File: config.mk
export PLATFORM = asap7
export DESIGN_NAME = microwave_timer_ctrl_flat
export DESIGN_NICKNAME = d
export VERILOG_FILES = /design/src/rtl/microwave_timer_ctrl_if.sv /design/src/rtl/microwave_timer_ctrl.sv /design/src/flat_wrapper.sv
export SDC_FILE = /design/constraint.sdc
export NUM_CORES = 1
export LEC_CHECK = 0
export CAP_MARGIN = 20
export CORE_MARGIN = 0.5
export CORE_UTILIZATION = 55
export CORNER = BC
export DETAILED_ROUTE_END_ITERATION = 16
export DONT_BUFFER_PORTS = 1
export PLACE_DENSITY = 0.77
export SLEW_MARGIN = 20
export SYNTH_ARGS = -nofsm -noshare
export SYNTH_HDL_FRONTEND = slang
export SYNTH_SLANG_ARGS = --single-unit
File: constraint.sdc
# times in ps, capacitances in fF
create_clock -name clk -period 480 [get_ports clk]
set_input_delay 72 -clock clk [delete_from_list [all_inputs] [get_ports clk]]
set_output_delay 72 -clock clk [all_outputs]
set_load 0.5 [all_outputs]
File: src/rtl/microwave_timer_ctrl_if.sv
// Front-panel bundle between keypad/tick sources and the cook timer: strobes and
// door level in, time digits and Moore status out.
interface microwave_timer_ctrl_if;
  logic       tick;
  logic       key_valid;
  logic [3:0] key_data;
  logic       start;
  logic       stop_clear;
  logic       door_closed;
  logic [3:0] min_tens;
  logic [3:0] min_ones;
  logic [3:0] sec_tens;
  logic [3:0] sec_ones;
  logic       heating;
  logic       done;
  logic [2:0] state;

  modport master (
    output tick, key_valid, key_data, start, stop_clear, door_closed,
    input  min_tens, min_ones, sec_tens, sec_ones, heating, done, state
  );

  modport slave (
    input  tick, key_valid, key_data, start, stop_clear, door_closed,
    output min_tens, min_ones, sec_tens, sec_ones, heating, done, state
  );
endinterface

File: src/rtl/microwave_timer_ctrl.sv
// Microwave cook timer: keypad MM:SS entry, 1 Hz BCD countdown, pause/resume and
// a timed end-of-cook indication. All outputs are registered or decode the state register.
module microwave_timer_ctrl #(
  parameter int DONE_TICKS     = 3,
  parameter int QUICK_SEC_TENS = 3
) (
  input logic                   clk,
  input logic                   clr,
  microwave_timer_ctrl_if.slave bus
);

  typedef enum logic [2:0] {
    IDLE   = 3'd0,
    ENTRY  = 3'd1,
    COOK   = 3'd2,
    PAUSED = 3'd3,
    DONE   = 3'd4
  } state_e;

  localparam int CW = (DONE_TICKS > 1) ? $clog2(DONE_TICKS) : 1;

  state_e        state_q, state_d;
  logic [3:0]    min_tens_q, min_ones_q, sec_tens_q, sec_ones_q;
  logic [3:0]    min_tens_d, min_ones_d, sec_tens_d, sec_ones_d;
  logic [CW-1:0] cnt_q, cnt_d;

  logic key_ok, time_nz, time_one, start_ok;
  logic do_clear, do_shift, do_load, do_dec;

  assign key_ok   = bus.key_valid && (bus.key_data <= 4'd9);
  assign time_nz  = {min_tens_q, min_ones_q, sec_tens_q, sec_ones_q} != 16'h0000;
  assign time_one = {min_tens_q, min_ones_q, sec_tens_q, sec_ones_q} == 16'h0001;
  // Entered times with a seconds-tens above 5 are not valid clock times.
  assign start_ok = bus.start && bus.door_closed && (sec_tens_q <= 4'd5) && time_nz;

  always_comb begin
    state_d  = state_q;
    cnt_d    = cnt_q;
    do_clear = 1'b0;
    do_shift = 1'b0;
    do_load  = 1'b0;
    do_dec   = 1'b0;
    case (state_q)
      IDLE: begin
        if (bus.stop_clear) do_clear = 1'b1;
        else if (bus.start && bus.door_closed) begin
          do_load = 1'b1;
          state_d = COOK;
        end else if (key_ok) begin
          do_shift = 1'b1;
          state_d  = ENTRY;
        end
      end
      ENTRY: begin
        if (bus.stop_clear) begin
          do_clear = 1'b1;
          state_d  = IDLE;
        end else if (start_ok) state_d = COOK;
        else if (key_ok) do_shift = 1'b1;
      end
      COOK: begin
        if (bus.stop_clear || !bus.door_closed) state_d = PAUSED;
        else if (bus.tick) begin
          do_dec = 1'b1;
          if (time_one) state_d = DONE;
        end
      end
      PAUSED: begin
        if (bus.stop_clear) begin
          do_clear = 1'b1;
          state_d  = IDLE;
        end else if (bus.start && bus.door_closed) state_d = COOK;
      end
      DONE: begin
        if (bus.stop_clear || !bus.door_closed) begin
          cnt_d   = '0;
          state_d = IDLE;
        end else if (bus.tick) begin
          if (cnt_q == CW'(DONE_TICKS - 1)) begin
            cnt_d   = '0;
            state_d = IDLE;
          end else cnt_d = cnt_q + 1'b1;
        end
      end
      default: state_d = IDLE;
    endcase
  end

  always_comb begin
    min_tens_d = min_tens_q;
    min_ones_d = min_ones_q;
    sec_tens_d = sec_tens_q;
    sec_ones_d = sec_ones_q;
    if (do_clear) begin
      min_tens_d = 4'd0;
      min_ones_d = 4'd0;
      sec_tens_d = 4'd0;
      sec_ones_d = 4'd0;
    end else if (do_load) begin
      min_tens_d = 4'd0;
      min_ones_d = 4'd0;
      sec_tens_d = 4'(QUICK_SEC_TENS);
      sec_ones_d = 4'd0;
    end else if (do_shift) begin
      min_tens_d = min_ones_q;
      min_ones_d = sec_tens_q;
      sec_tens_d = sec_ones_q;
      sec_ones_d = bus.key_data;
    end else if (do_dec) begin
      // Borrow chain; COOK never holds 00:00, so min_tens never underflows.
      if (sec_ones_q != 4'd0) sec_ones_d = sec_ones_q - 4'd1;
      else begin
        sec_ones_d = 4'd9;
        if (sec_tens_q != 4'd0) sec_tens_d = sec_tens_q - 4'd1;
        else begin
          sec_tens_d = 4'd5;
          if (min_ones_q != 4'd0) min_ones_d = min_ones_q - 4'd1;
          else begin
            min_ones_d = 4'd9;
            min_tens_d = min_tens_q - 4'd1;
          end
        end
      end
    end
  end

  always_ff @(posedge clk or posedge clr) begin
    if (clr) begin
      state_q    <= IDLE;
      cnt_q      <= '0;
      min_tens_q <= 4'd0;
      min_ones_q <= 4'd0;
      sec_tens_q <= 4'd0;
      sec_ones_q <= 4'd0;
    end else begin
      state_q    <= state_d;
      cnt_q      <= cnt_d;
      min_tens_q <= min_tens_d;
      min_ones_q <= min_ones_d;
      sec_tens_q <= sec_tens_d;
      sec_ones_q <= sec_ones_d;
    end
  end

  assign bus.min_tens = min_tens_q;
  assign bus.min_ones = min_ones_q;
  assign bus.sec_tens = sec_tens_q;
  assign bus.sec_ones = sec_ones_q;
  assign bus.state    = state_q;
  assign bus.heating  = (state_q == COOK);
  assign bus.done     = (state_q == DONE);

endmodule

File: src/flat_wrapper.sv
// flat-port wrapper written by rule: the top's interface ports become plain ports
module microwave_timer_ctrl_flat 
#(
  parameter int DONE_TICKS     = 3,
  parameter int QUICK_SEC_TENS = 3
)
  (clk, clr, bus_tick, bus_key_valid, bus_key_data, bus_start, bus_stop_clear, bus_door_closed, bus_min_tens, bus_min_ones, bus_sec_tens, bus_sec_ones, bus_heating, bus_done, bus_state);
  microwave_timer_ctrl_if bus_i ();
  input logic clk;
  input logic clr;
  input wire logic [$bits(bus_i.tick)-1:0] bus_tick;
  input wire logic [$bits(bus_i.key_valid)-1:0] bus_key_valid;
  input wire logic [$bits(bus_i.key_data)-1:0] bus_key_data;
  input wire logic [$bits(bus_i.start)-1:0] bus_start;
  input wire logic [$bits(bus_i.stop_clear)-1:0] bus_stop_clear;
  input wire logic [$bits(bus_i.door_closed)-1:0] bus_door_closed;
  output wire logic [$bits(bus_i.min_tens)-1:0] bus_min_tens;
  output wire logic [$bits(bus_i.min_ones)-1:0] bus_min_ones;
  output wire logic [$bits(bus_i.sec_tens)-1:0] bus_sec_tens;
  output wire logic [$bits(bus_i.sec_ones)-1:0] bus_sec_ones;
  output wire logic [$bits(bus_i.heating)-1:0] bus_heating;
  output wire logic [$bits(bus_i.done)-1:0] bus_done;
  output wire logic [$bits(bus_i.state)-1:0] bus_state;
  assign bus_i.tick = bus_tick;
  assign bus_i.key_valid = bus_key_valid;
  assign bus_i.key_data = bus_key_data;
  assign bus_i.start = bus_start;
  assign bus_i.stop_clear = bus_stop_clear;
  assign bus_i.door_closed = bus_door_closed;
  assign bus_min_tens = bus_i.min_tens;
  assign bus_min_ones = bus_i.min_ones;
  assign bus_sec_tens = bus_i.sec_tens;
  assign bus_sec_ones = bus_i.sec_ones;
  assign bus_heating = bus_i.heating;
  assign bus_done = bus_i.done;
  assign bus_state = bus_i.state;
  microwave_timer_ctrl #(.DONE_TICKS(DONE_TICKS), .QUICK_SEC_TENS(QUICK_SEC_TENS)) u_core (.clk(clk), .clr(clr), .bus(bus_i));
endmodule
* Word level (Yosys, flattened, before mapping)
Index checks and enable logic that the tools add are counted.
Operators by class: add/sub/neg operators 5, order comparisons 2, equality and inequality tests 17, mux-type cells 56, reductions and logical operators 19
Operator list (number):
- 4-bit 2-to-1 mux | 25
- 3-bit 2-to-1 mux | 13
- 16-bit by 1-bit equality test with 1-bit output (second input constant) | 1
- 16-bit nonzero test | 1
- 4-bit nonzero test | 4
- 4-bit by 1-bit subtractor with 4-bit output (second input constant) | 4
- 3-bit case mux with 5 select lines | 1
- 1-bit 2-to-1 mux | 13
- 3-bit by 2-bit != test with 1-bit output (second input constant) | 4
- 4-bit by 1-bit != test with 1-bit output (second input constant) | 3
- 3-bit by 1-bit != test with 1-bit output (second input constant) | 3
- 8-bit AND reduction | 1
- 3-bit by 2-bit equality test with 1-bit output (second input constant) | 2
- 2-bit 2-to-1 mux | 3
- 4-bit by 3-bit less-or-equal comparator with 1-bit output (second input constant) | 1
- 4-bit less-or-equal comparator (second input constant) | 1
- 1-bit logical AND | 4
- 2-bit AND reduction | 2
- 4-bit AND reduction | 1
- 3-bit by 1-bit equality test with 1-bit output (second input constant) | 1
- 3-bit equality test (second input constant) | 1
- 3-bit logical NOT | 1
- 3-bit AND reduction | 1
- 3-bit OR reduction | 1
- other kinds (7) | 7
Word-level totals: flip-flop bits (word level) 21, input bits 11

* Depth between registers and ports, before layout
Gate-level depths: netlist of the first run.
word-level depth 9, gate-level depth with buffers 8, mapped depth without buffers 6

* Least setup slack after synthesis of the first run
No wires, ideal clock.
path type input to register, from input port bus_stop_clear, to register u_core.min_tens_q[2] (netlist: u_core.bus.min_tens[2]), setup time 14.8 ps, data arrival time 229.3 ps, data required time 465.2 ps, path slack 236.0 ps, stages on the path 7, cell sequence BUFx3 > INVx1 > AND3x1 > AND4x2 > AND4x1 > XNOR2x2 > OA211x2
On the way: word-level cells in the longest chain between the ends 5, elaborated cells on any way between the ends 18
RTL lines:
- from (decl) | line flat_wrapper.sv:15 | input wire logic [$bits(bus_i.stop_clear)-1:0] bus_stop_clear;
- 1-bit 2-to-1 mux, or another cell as far along | line microwave_timer_ctrl.sv:55 | if (bus.stop_clear) begin
- 1-bit case mux with 2 select lines or 1-bit 2-to-1 mux (tied branches) | line microwave_timer_ctrl.sv:43, microwave_timer_ctrl.sv:62
- 4-bit 2-to-1 mux or 1-bit 2-to-1 mux (tied branches) | line microwave_timer_ctrl.sv:104, microwave_timer_ctrl.sv:43
- 4-bit 2-to-1 mux or 4-bit nonzero test (tied branches)
- 4-bit 2-to-1 mux or 4-bit AND reduction (tied branches)
- to (signal assigned) | line microwave_timer_ctrl.sv:138 | min_tens_q <= min_tens_d;
- to (decl) | line microwave_timer_ctrl.sv:23 | logic [3:0] min_tens_q, min_ones_q, sec_tens_q, sec_ones_q;
Several ways; a longest one is shown, not always the timed one. A chain may end at the register's enable or synchronous reset.

* Worst setup path in the final report of the first run
from register u_core.state_q[1] (netlist: u_core.bus.state[1]), to register u_core.min_ones_q[0] (netlist: u_core.bus.min_ones[0])
On the way: word-level cells in the longest chain between the ends 5, elaborated cells on any way between the ends 16
RTL lines:
- from (decl) | line microwave_timer_ctrl.sv:22 | state_e state_q, state_d;
- from (signal assigned) | line microwave_timer_ctrl.sv:136 | state_q <= state_d;
- 3-bit by 1-bit equality test with 1-bit output, or another cell as far along | line microwave_timer_ctrl.sv:43 | case (state_q)
- 3-bit OR reduction (no source line) or 1-bit case mux with 2 select lines (tied branches)
- 1-bit 2-to-1 mux or 4-bit 2-to-1 mux (tied branches)
- 4-bit by 1-bit != test with 1-bit output (no source line), or another cell as far along
- 3-bit AND reduction (no source line) or 4-bit 2-to-1 mux (tied branches)
- to (signal assigned) | line microwave_timer_ctrl.sv:139 | min_ones_q <= min_ones_d;
- to (decl) | line microwave_timer_ctrl.sv:23
Several ways; a longest one is shown, not always the timed one.

==> flow_summary.json, run 1 <==
{
  "track_usage_pct": 10.4,
  "cts.path.max_buffers": 2,
  "powerDensity_nw_per_um2": 15000,
  "setup_viol": 0,
  "drtAntennaViolNets": 0,
  "syn_to_final_growth_pct": 7.22,
  "max_freq_mhz": 3960,
  "cp-start-kind": "flip-flop",
  "cts_tree": "built",
  "end_kind": "flip-flop",
  "drcViolationCount": 0,
  "final_area_um2": 25.8,
  "async_flop_share_pct": 100,
  "grt_max_degree": 22,
  "synth_top_area_share_pct": 33.1,
  "grt_pass1_vias": 1699,
  "numPortBuffers": 0,
  "yosysWarnings": 1,
  "viasPerCell": 7.18,
  "hp-start": "bus_tick",
  "syn_area_um2": 24.0,
  "post-route-util_pct": 60.8,
  "wl_per_cell_um": 1.82,
  "critPathMaxFanout": 21,
  "grt_overflow": 0,
  "synth_area_leaders": "DFFASRHQNx1 (33%), AND2x2 (6.9%), AND4x1 (5.5%)",
  "leakage_nw": 13.6,
  "core_um2": 42.3,
  "start_util_pct": 56.8,
  "cts_resized": 0,
  "cts_hold_buffers": 0,
  "status": "finished clean",
  "syn_area_per_cell_um2": 0.128,
  "ioPinCount": 32,
  "worstSkewPairLatency_ps": 35,
  "yosysTopAreaCell": "DFFASRHQNx1",
  "dieArea_um2": 57.9,
  "synth_ff_type": "DFFASRHQNx1",
  "place.gp.congestion": 0.547,
  "cts_setup_buffers": 0,
  "grt_pass1_wl_um": 768,
  "post-route-period-util_pct": 52.6,
  "skew_ps": 2.95,
  "fin_nets": 215,
  "hold_viol_final": 0,
  "h-tree-depth": 1,
  "die_h_um": 7.61,
  "antenna_cells": 0,
  "synth_cell_types": 34,
  "cap_violations": 0,
  "dr_total_vias": 1803,
  "tightest_slew_ps": 128,
  "cp.required_ps": 502,
  "cts_buffers": 3,
  "r2r-start": "u_core.bus.state[1]",
  "clock-sinks": 21,
  "clk_pin_slew_ps": 26,
  "synth_seq_cells": 21,
  "die_x_um": 7.61,
  "totalWireLength_um": 457,
  "slew_violations": 0,
  "drt-pass1-iter-count": 4,
  "synth_cells": 188,
  "hp-class": "primary input to flip-flop",
  "worstSetupPathType": "flip-flop to flip-flop",
  "rsz0062_at_grt": "no",
  "rows": 24,
  "ys_seq_area_share_pct": 33.1,
  "drt_iter0_markers": 68,
  "setup_tns_ps": 0,
  "period_minus_slack_ps": 253,
  "hpwlAfterDp_um": 359,
  "placed_area_um2": 25.5,
  "drive_gt1_share_pct": 25.6,
  "relSlewSlack_pct": 59.9,
  "critPathLaunch": "u_core.bus.state[1]",
  "worstPathArrival_ps": 275,
  "cts-root-buf": "BUFx2",
  "ir_drop_mv": 2.74
}
## report_power, final
part           internal (W)  total (W)  switching, W  leakage [nW]
registers         0.0000834   0.000123     0.0000395          2.19
clock network     0.0000112  0.0000313     0.0000201         0.174
logic              0.000113   0.000233      0.000120          11.2
## routing by layer
layer  vias up  wire length [µm]  GRT usage, %
M3         125               230          21.1
M7           -                 0             0
M5           0                20          3.17
M4          24                44          2.95
M2         975               162          23.5
M1         679                 -             -
M6           0                 0             0
## per-stage QoR
step                hold slack (ps)  power (W)  cells  setup slack (ps)
floorplan                      39.6   0.000345    208               236
global placement               40.4   0.000352    247               235
detailed placement             42.1   0.000356    247               233
CTS                            39.6   0.000386    251               231
global route                   38.2   0.000402    251               220
finish                         39.6   0.000387    251               227
## sequential cells by signal, summed over array words and instances, names as in the netlist
signal	cells
u_core.bus.min_ones	4
u_core.bus.min_tens	4
u_core.bus.sec_ones	4
u_core.bus.sec_tens	4
u_core.bus.state	3
u_core.cnt_q	2
## critical path: stages, from the launching register on
cell         delay, ps
DFFASRHQNx1         71
AND2x2              30
AND3x1              20
OA221x2             47
OR2x2               33
NOR2x1              14
AO221x1             20
## path summary, 6_finish.rpt
| kind | endpoint | slack [ps] | cells after the start |
|---|---|---|---|
| max | u_core.bus.min_ones[0] | 227 | 6 |
| min | u_core.cnt_q[1] | 40 | 2 |
| max reg2reg | u_core.bus.min_ones[0] | 227 | 6 |
| min reg2reg | u_core.cnt_q[1] | 42 | 1 |
| max in group asynchronous | u_core.bus.sec_ones[2] | 407 | 1 |
| min in group asynchronous | u_core.bus.state[0] | 53 | 1 |
## cell families after synthesis
group | count (synthesis) | synth area share [%]
AND/OR/NAND/NOR | 78 | 32.0
other | 1 | 0.182
XOR/XNOR | 3 | 2.00
buffers and inverters | 36 | 8.56
flip-flops | 21 | 33.1
AO/OA/AOI/OAI | 49 | 24.2
## cell type report
cell class / instances / area, µm²
multi-input combinational: 130 / 14.0
inverter: 27 / 1.22
tap: 48 / 1.40
sequential: 21 / 7.96
clock buffer: 4 / 0.292
tie: 21 / 0.919
fill: 212 / 16.6
## cell usage after synthesis, drive strengths merged (4+ instances only)
library cell	n
AND2	19
AND3	11
AND4	15
AO21	8
AO221	4
AOI21	7
BUF	9
DFFASRHQN	21
INV	27
NAND2	8
NOR2	8
OA21	10
OA211	6
OAI21	4
OR3	6
## layout by cell type (no fill, tap or decap), drive strengths merged, types with 6 or more instances in the layout
| cell type | instances |
|---|---|
| AO21 | 8 |
| AND4 | 15 |
| OA211 | 6 |
| TIEHI | 21 |
| AND2 | 19 |
| NOR2 | 8 |
| OR3 | 6 |
| DFFASRHQN | 21 |
| INV | 27 |
| AOI21 | 7 |
| OA21 | 10 |
| NAND2 | 8 |
| AND3 | 11 |
No activity file was read; power rests on OpenSTA's default activity.
==> inputs of run 2 (changes only) <==
--- a/config.mk
+++ b/config.mk
@@ -5,13 +5,14 @@
 export SDC_FILE = /design/constraint.sdc
 export NUM_CORES = 1
 export LEC_CHECK = 0
+export ABC_AREA = 1
 export CAP_MARGIN = 20
 export CORE_MARGIN = 0.5
 export CORE_UTILIZATION = 55
 export CORNER = BC
 export DETAILED_ROUTE_END_ITERATION = 16
 export DONT_BUFFER_PORTS = 1
-export PLACE_DENSITY = 0.77
+export PLACE_DENSITY = 0.8
 export SLEW_MARGIN = 20
 export SYNTH_ARGS = -nofsm -noshare
 export SYNTH_HDL_FRONTEND = slang
==> constraint.sdc (replaced) <==
# times in ps, capacitances in fF
create_clock -name clk -period 220 [get_ports clk]
set_input_delay 33 -clock clk [delete_from_list [all_inputs] [get_ports clk]]
set_output_delay 33 -clock clk [all_outputs]
set_load 0.5 [all_outputs]
==> flow_summary.json, run 2 <==
{
  "yosysWarnings": 1,
  "period_minus_slack_ps": 220,
  "holdPathStages": 3,
  "synth_area_leaders": "DFFASRHQNx1 (27%), OAI21x1 (14%), NAND2x1 (13%)",
  "skew_ps": 2.61,
  "antenna_cells": 0,
  "core_um2": 50.8,
  "rsz0062_at_grt": "yes",
  "path_common_cell": "NAND2x1",
  "clock-sinks": 21,
  "die_x_um": 8.29,
  "wl_per_cell_um": 1.52,
  "yosysTopAreaCell": "DFFASRHQNx1",
  "end_kind": "flip-flop",
  "critPathTopFamily": "simple AND/OR/NAND/NOR gates",
  "ioPinCount": 32,
  "slew_violations": 0,
  "reg2reg_slack_ps": -0.3,
  "syn_to_final_growth_pct": 19.4,
  "numPortBuffers": 0,
  "dr_wl_m4_um": 56,
  "cp.required_ps": 242,
  "status": "finished, violations left",
  "grt_max_degree": 22,
  "worstPathArrival_ps": 243,
  "synth_cells": 248,
  "hp-start": "bus_stop_clear",
  "synth_cell_types": 27,
  "post-route-period-util_pct": 100,
  "clk_pin_slew_ps": 26,
  "die_h_um": 8.29,
  "drive_gt1_share_pct": 33.2,
  "critPathMaxFanout": 5,
  "ys_seq_area_share_pct": 27.2,
  "synth_common_cells": "NAND2x1 (43), OAI21x1 (35), INVx1 (33)",
  "hpwlAfterDp_um": 424,
  "hp-class": "primary input to flip-flop",
  "rr_endpoint": "u_core.bus.sec_tens[3]",
  "grt_overflow": 0,
  "syn_area_per_cell_um2": 0.118,
  "r2r-start": "u_core.bus.state[0]",
  "ir_drop_mv": 6.82,
  "synth_top_area_share_pct": 27.2,
  "fin_nets": 313,
  "grt_pass1_wl_um": 836,
  "setup_viol": 1,
  "place.gp.congestion": 0.532,
  "dr_wl_m3_um": 272,
  "layout_commonest_cell": "NAND2x1",
  "cts.path.max_buffers": 2,
  "drtAntennaViolNets": 0,
  "worst_slack_ps": -0.278,
  "dieArea_um2": 68.8,
  "drt-pass1-iter-count": 3,
  "synth_ff_type": "DFFASRHQNx1",
  "drcViolationCount": 0,
  "start_util_pct": 57.6,
  "grt_pass1_vias": 1868,
  "max_freq_mhz": 4540,
  "cts-root-buf": "BUFx2",
  "crit_path_top_delay_cell": "DFFASRHQNx1",
  "worstSetupPathType": "flip-flop to flip-flop",
  "cap_violations": 0,
  "totalWireLength_um": 538,
  "syn_area_um2": 29.3,
  "violations": "negative setup slack",
  "cts_buffers": 3,
  "async_flop_share_pct": 100,
  "hold_viol_final": 0,
  "mostFrequentLayoutCells": "NAND2x1 (40), OAI21x1 (35), INVx1 (33)",
  "worstSkewPairLatency_ps": 35,
  "path_buf_inv": 3,
  "power_w": 0.00107,
  "drt_iter0_markers": 25,
  "powerDensity_nw_per_um2": 30600,
  "wl_m2_um": 189,
  "track_usage_pct": 9.69,
  "min_to": "u_core.bus.sec_tens[1]",
  "yosysMostFrequentCell": "NAND2x1",
  "cp-start-kind": "flip-flop",
  "relSlewSlack_pct": 59.4,
  "cpPeakStageDelay_ps": 58,
  "reg2regPathDepth": 9,
  "cts_tree": "built",
  "rows": 26,
  "tightest_slew_ps": 130,
  "crit_chain": "INVx2 > AND4x1 > NAND2x1 > AOI21x1 > INVx3 > BUFx6f > OAI21x1 > NAND2x1 > NAND2x2",
  "h-tree-depth": 1,
  "synth_seq_cells": 21,
  "post-route-util_pct": 68.8,
  "dr_total_vias": 2170,
  "viasPerCell": 6.15,
  "leakage_nw": 22.1
}
==> run 2: area by class of cell <==
cell class | instances | area (µm²)
tap | 52 | 1.52
inverter | 43 | 2.07
sequential | 21 | 7.96
tie | 21 | 0.919
clock buffer | 4 | 0.292
multi-input combinational | 176 | 18.7
fill | 270 | 15.8
timing repair buffer | 36 | 3.50
==> run 2: kinds of logic after synthesis <==
family	share of synthesized area, %
flops	27.2
xor+xnor	2.74
simple gates	36.9
compound gates	23.2
buf+inv	9.77
other cells	0.149
==> run 2: repair_timing <==
item                                    in CTS  in global routing
gates cloned                                 0                  2
pin swaps                                    0                 16
gates resized for setup                      0                 12
hold buffers                                 0                  0
setup buffers                                2                 13
endpoints found under the setup margin       4                 14
==> run 2: stage by stage <==
stage	worst slack (ps)	TNS [ps]	hold slack (ps)	instances	cell area, µm²
after floorplan	-5.30	-38.0	46.4	268	30.3
after global placement	5.16	0	45.4	332	32.6
after detailed placement	3.04	0	45.2	332	32.6
after CTS	0.479	0	4.78	338	33.0
after global routing	-4.98	-40.1	4.56	353	34.9
final	-0.278	-0.278	6.37	353	34.9
==> run 2: worst max-delay path by stage <==
| stage | start | to | slack (ps) | depth (start not counted) |
|---|---|---|---|---|
| floorplan | u_core.bus.min_ones[1] | u_core.bus.sec_tens[2] | -5 | 9 |
| global placement | u_core.bus.state[1] | u_core.bus.sec_ones[2] | 5 | 9 |
| detailed placement | u_core.bus.state[2] | u_core.bus.sec_ones[2] | 3 | 9 |
| CTS | u_core.bus.sec_tens[2] | u_core.bus.sec_ones[2] | 0.5 | 9 |
| global route | u_core.bus.state[0] | u_core.bus.sec_tens[3] | -5 | 9 |
| finish | u_core.bus.state[0] | u_core.bus.sec_tens[3] | -0.3 | 9 |
==> run 2: worst min-delay path, cell delays in order <==
cell,delay (ps)
NAND2x1,7
OAI21x1,8
OAI21x1,6
==> run 2: report_power, final <==
part | total [W] | internal (W) | switching [W]
combinational | 0.000798 | 0.000341 | 0.000457
sequential | 0.000202 | 0.000164 | 0.0000382
clock | 0.0000688 | 0.0000244 | 0.0000444
==> run 2: metal layers <==
| layer | part of all wire, % | up-vias | track usage (%) |
|---|---|---|---|
| M5 | 3.7 | 0 | 2.69 |
| M6 | 0 | 0 | 0 |
| M1 | - | 857 | - |
| M4 | 10 | 24 | 2.02 |
| M2 | 35 | 1156 | 22.7 |
| M7 | 0 | - | 0 |
| M3 | 51 | 133 | 19.7 |
==> inputs of run 3 (changes only) <==
--- a/config.mk
+++ b/config.mk
@@ -10,9 +10,10 @@
 export CORE_MARGIN = 0.5
 export CORE_UTILIZATION = 55
 export CORNER = BC
+export CTS_CLUSTER_DIAMETER = 8
 export DETAILED_ROUTE_END_ITERATION = 16
 export DONT_BUFFER_PORTS = 1
-export PLACE_DENSITY = 0.8
+export PLACE_DENSITY = 0.76
 export SLEW_MARGIN = 20
 export SYNTH_ARGS = -nofsm -noshare
 export SYNTH_HDL_FRONTEND = slang
==> flow_summary.json, run 3 (synthesized netlist as in run 2, its figures left out) <==
{
  "worstSetupPathType": "flip-flop to flip-flop",
  "hp-class": "primary input to flip-flop",
  "clock-sinks": 21,
  "regArea_um2": 7.96,
  "ioPinCount": 32,
  "antenna_cells": 0,
  "syn_to_final_growth_pct": 17.4,
  "min_to": "u_core.bus.sec_tens[1]",
  "dr_total_vias": 2140,
  "path_buf_inv": 4,
  "dr_wl_m4_um": 50,
  "mostFrequentLayoutCells": "NAND2x1 (43), OAI21x1 (35), INVx1 (33)",
  "drtAntennaViolNets": 0,
  "netSwitchingFraction_pct": 49.7,
  "multi_input_area_um2": 18.5,
  "cts_buffers": 3,
  "viasPerCell": 6.13,
  "status": "finished clean",
  "cellInternalPower_w": 0.000534,
  "rows": 26,
  "relSlewSlack_pct": 58.5,
  "max_freq_mhz": 4640,
  "critPathMaxFanout": 5,
  "grt_pass1_vias": 1905,
  "worstSkewPairLatency_ps": 35,
  "end_kind": "flip-flop",
  "die_h_um": 8.29,
  "rsz0062_at_grt": "yes",
  "wl_per_cell_um": 1.54,
  "cp.required_ps": 243,
  "worstPathArrival_ps": 239,
  "clk_pin_slew_ps": 28,
  "die_x_um": 8.29,
  "holdPathStages": 3,
  "dr_wl_m3_um": 266,
  "hpwlAfterDp_um": 428,
  "leakage_nw": 21.2,
  "crit_chain": "BUFx3 > INVx2 > AOI211x1 > OAI21x1 > NAND2x1 > AOI21x1 > INVx3 > BUFx6f > OAI21x1 > NAND2x1 > NAND2x2",
  "cts_tree": "built",
  "place.gp.congestion": 0.526,
  "core_um2": 50.8,
  "powerDensity_nw_per_um2": 30900,
  "seqPwrFrac_pct": 19.5,
  "nFillCells": 294,
  "cts-root-buf": "BUFx2",
  "drcViolationCount": 0,
  "reg2reg_slack_ps": 4,
  "r2r-start": "u_core.bus.sec_tens[2]",
  "cp-start-kind": "flip-flop",
  "hp-start": "bus_stop_clear",
  "dieArea_um2": 68.8,
  "fin_nets": 309,
  "setup_viol": 0,
  "period_minus_slack_ps": 216,
  "skew_ps": 2.84,
  "drive_gt1_share_pct": 31.0,
  "rr_endpoint": "u_core.bus.sec_ones[3]",
  "cts.path.max_buffers": 2,
  "cap_violations": 0,
  "reg2regPathDepth": 11,
  "layout_commonest_cell": "NAND2x1",
  "p_switching_w": 0.000527,
  "post-route-period-util_pct": 98.0,
  "totalWireLength_um": 538,
  "hold_viol_final": 0,
  "h-tree-depth": 1,
  "crit_path_top_delay_cell": "DFFASRHQNx1",
  "combinationalPowerShare_pct": 71.5,
  "instances_no_fill": 349,
  "critPathTopFamily": "compound AO/OA/AOI/OAI gates",
  "wl_m2_um": 204,
  "placed_cells": 332,
  "track_usage_pct": 9.97,
  "numPortBuffers": 0,
  "grt_overflow": 0,
  "drt_iter0_markers": 17,
  "post-route-util_pct": 67.6,
  "cpPeakStageDelay_ps": 55,
  "ir_drop_mv": 6.42,
  "drt-pass1-iter-count": 2,
  "grt_pass1_wl_um": 860,
  "tightest_slew_ps": 133,
  "start_util_pct": 57.6,
  "clockPowerShare_pct": 9.0,
  "grt_max_degree": 22,
  "slew_violations": 0
}
## run 3: power by group through the flow
stage,Combinational (W),Clock [W],Sequential [W]
floorplan,0.000633,0,0.000210
global placement,0.000710,0,0.000214
detailed placement,0.000715,0,0.000215
CTS,0.000726,0.0000970,0.000210
global route,0.000793,0.000101,0.000209
finish,0.000759,0.0000955,0.000207
## run 3: how the worst max path moves through the flow
stage / depth (start not counted) / endpoint / from / slack [ps]
after floorplan: 9 / u_core.bus.sec_tens[2] / u_core.bus.min_ones[1] / -5
after global placement: 9 / u_core.bus.min_tens[2] / u_core.bus.state[2] / 6
after detailed placement: 10 / u_core.bus.sec_ones[1] / u_core.bus.min_tens[1] / 1
after CTS: 10 / u_core.bus.sec_ones[3] / u_core.bus.min_ones[0] / -0.2
after global routing: 11 / u_core.bus.sec_ones[3] / u_core.bus.sec_tens[2] / -5
final: 11 / u_core.bus.sec_ones[3] / u_core.bus.sec_tens[2] / 4
## run 3: routing by layer
metal / vias to the layer above / GRT usage (%) / part of all wire (%)
M1: 849 / - / -
M2: 1142 / 24.7 / 38
M3: 124 / 19.6 / 49
M4: 25 / 2.02 / 9.3
M5: 0 / 2.24 / 3.2
M6: 0 / 0 / 0
M7: - / 0 / 0
## run 3: worst register-to-register path, stage by stage (launching register included)
cell	delay [ps]
DFFASRHQNx1	55
BUFx3	20
INVx2	6
AOI211x1	17
OAI21x1	13
NAND2x1	11
AOI21x1	20
INVx3	14
BUFx6f	17
OAI21x1	11
NAND2x1	11
NAND2x2	9
## run 3: through the flow
stage / hold slack [ps] / area (µm²) / total power, W / TNS, ps / setup slack, ps
6_report: 4.68 / 34.4 / 0.00106 / 0 / 4.37
2_1_floorplan: 46.4 / 30.3 / 0.000843 / -38.0 / -5.30
3_5_place_dp: 45.1 / 32.6 / 0.000930 / 0 / 1.46
3_3_place_gp: 44.9 / 32.6 / 0.000925 / 0 / 6.47
5_1_grt: 3.76 / 34.4 / 0.00110 / -22.0 / -5.44
4_1_cts: 4.23 / 33.3 / 0.00103 / -0.164 / -0.164
## run 3: area by class of cell
class	count	share of cell area, %
Timing Repair Buffer	32	8.66
Sequential cell	21	23.2
Inverter	43	6.03
Tap cell	52	4.41
Multi-Input combinational cell	176	53.7
Tie cell	21	2.67
Clock buffer	4	1.32
## run 3: what timing repair did
action,4_1_cts,5_1_grt
pin swaps,2,3
setup buffers,3,9
cloned,0,1
setup endpoints to repair,4,14
hold buffers,0,0
endpoints found under the hold margin,0,0
resized for setup,1,2
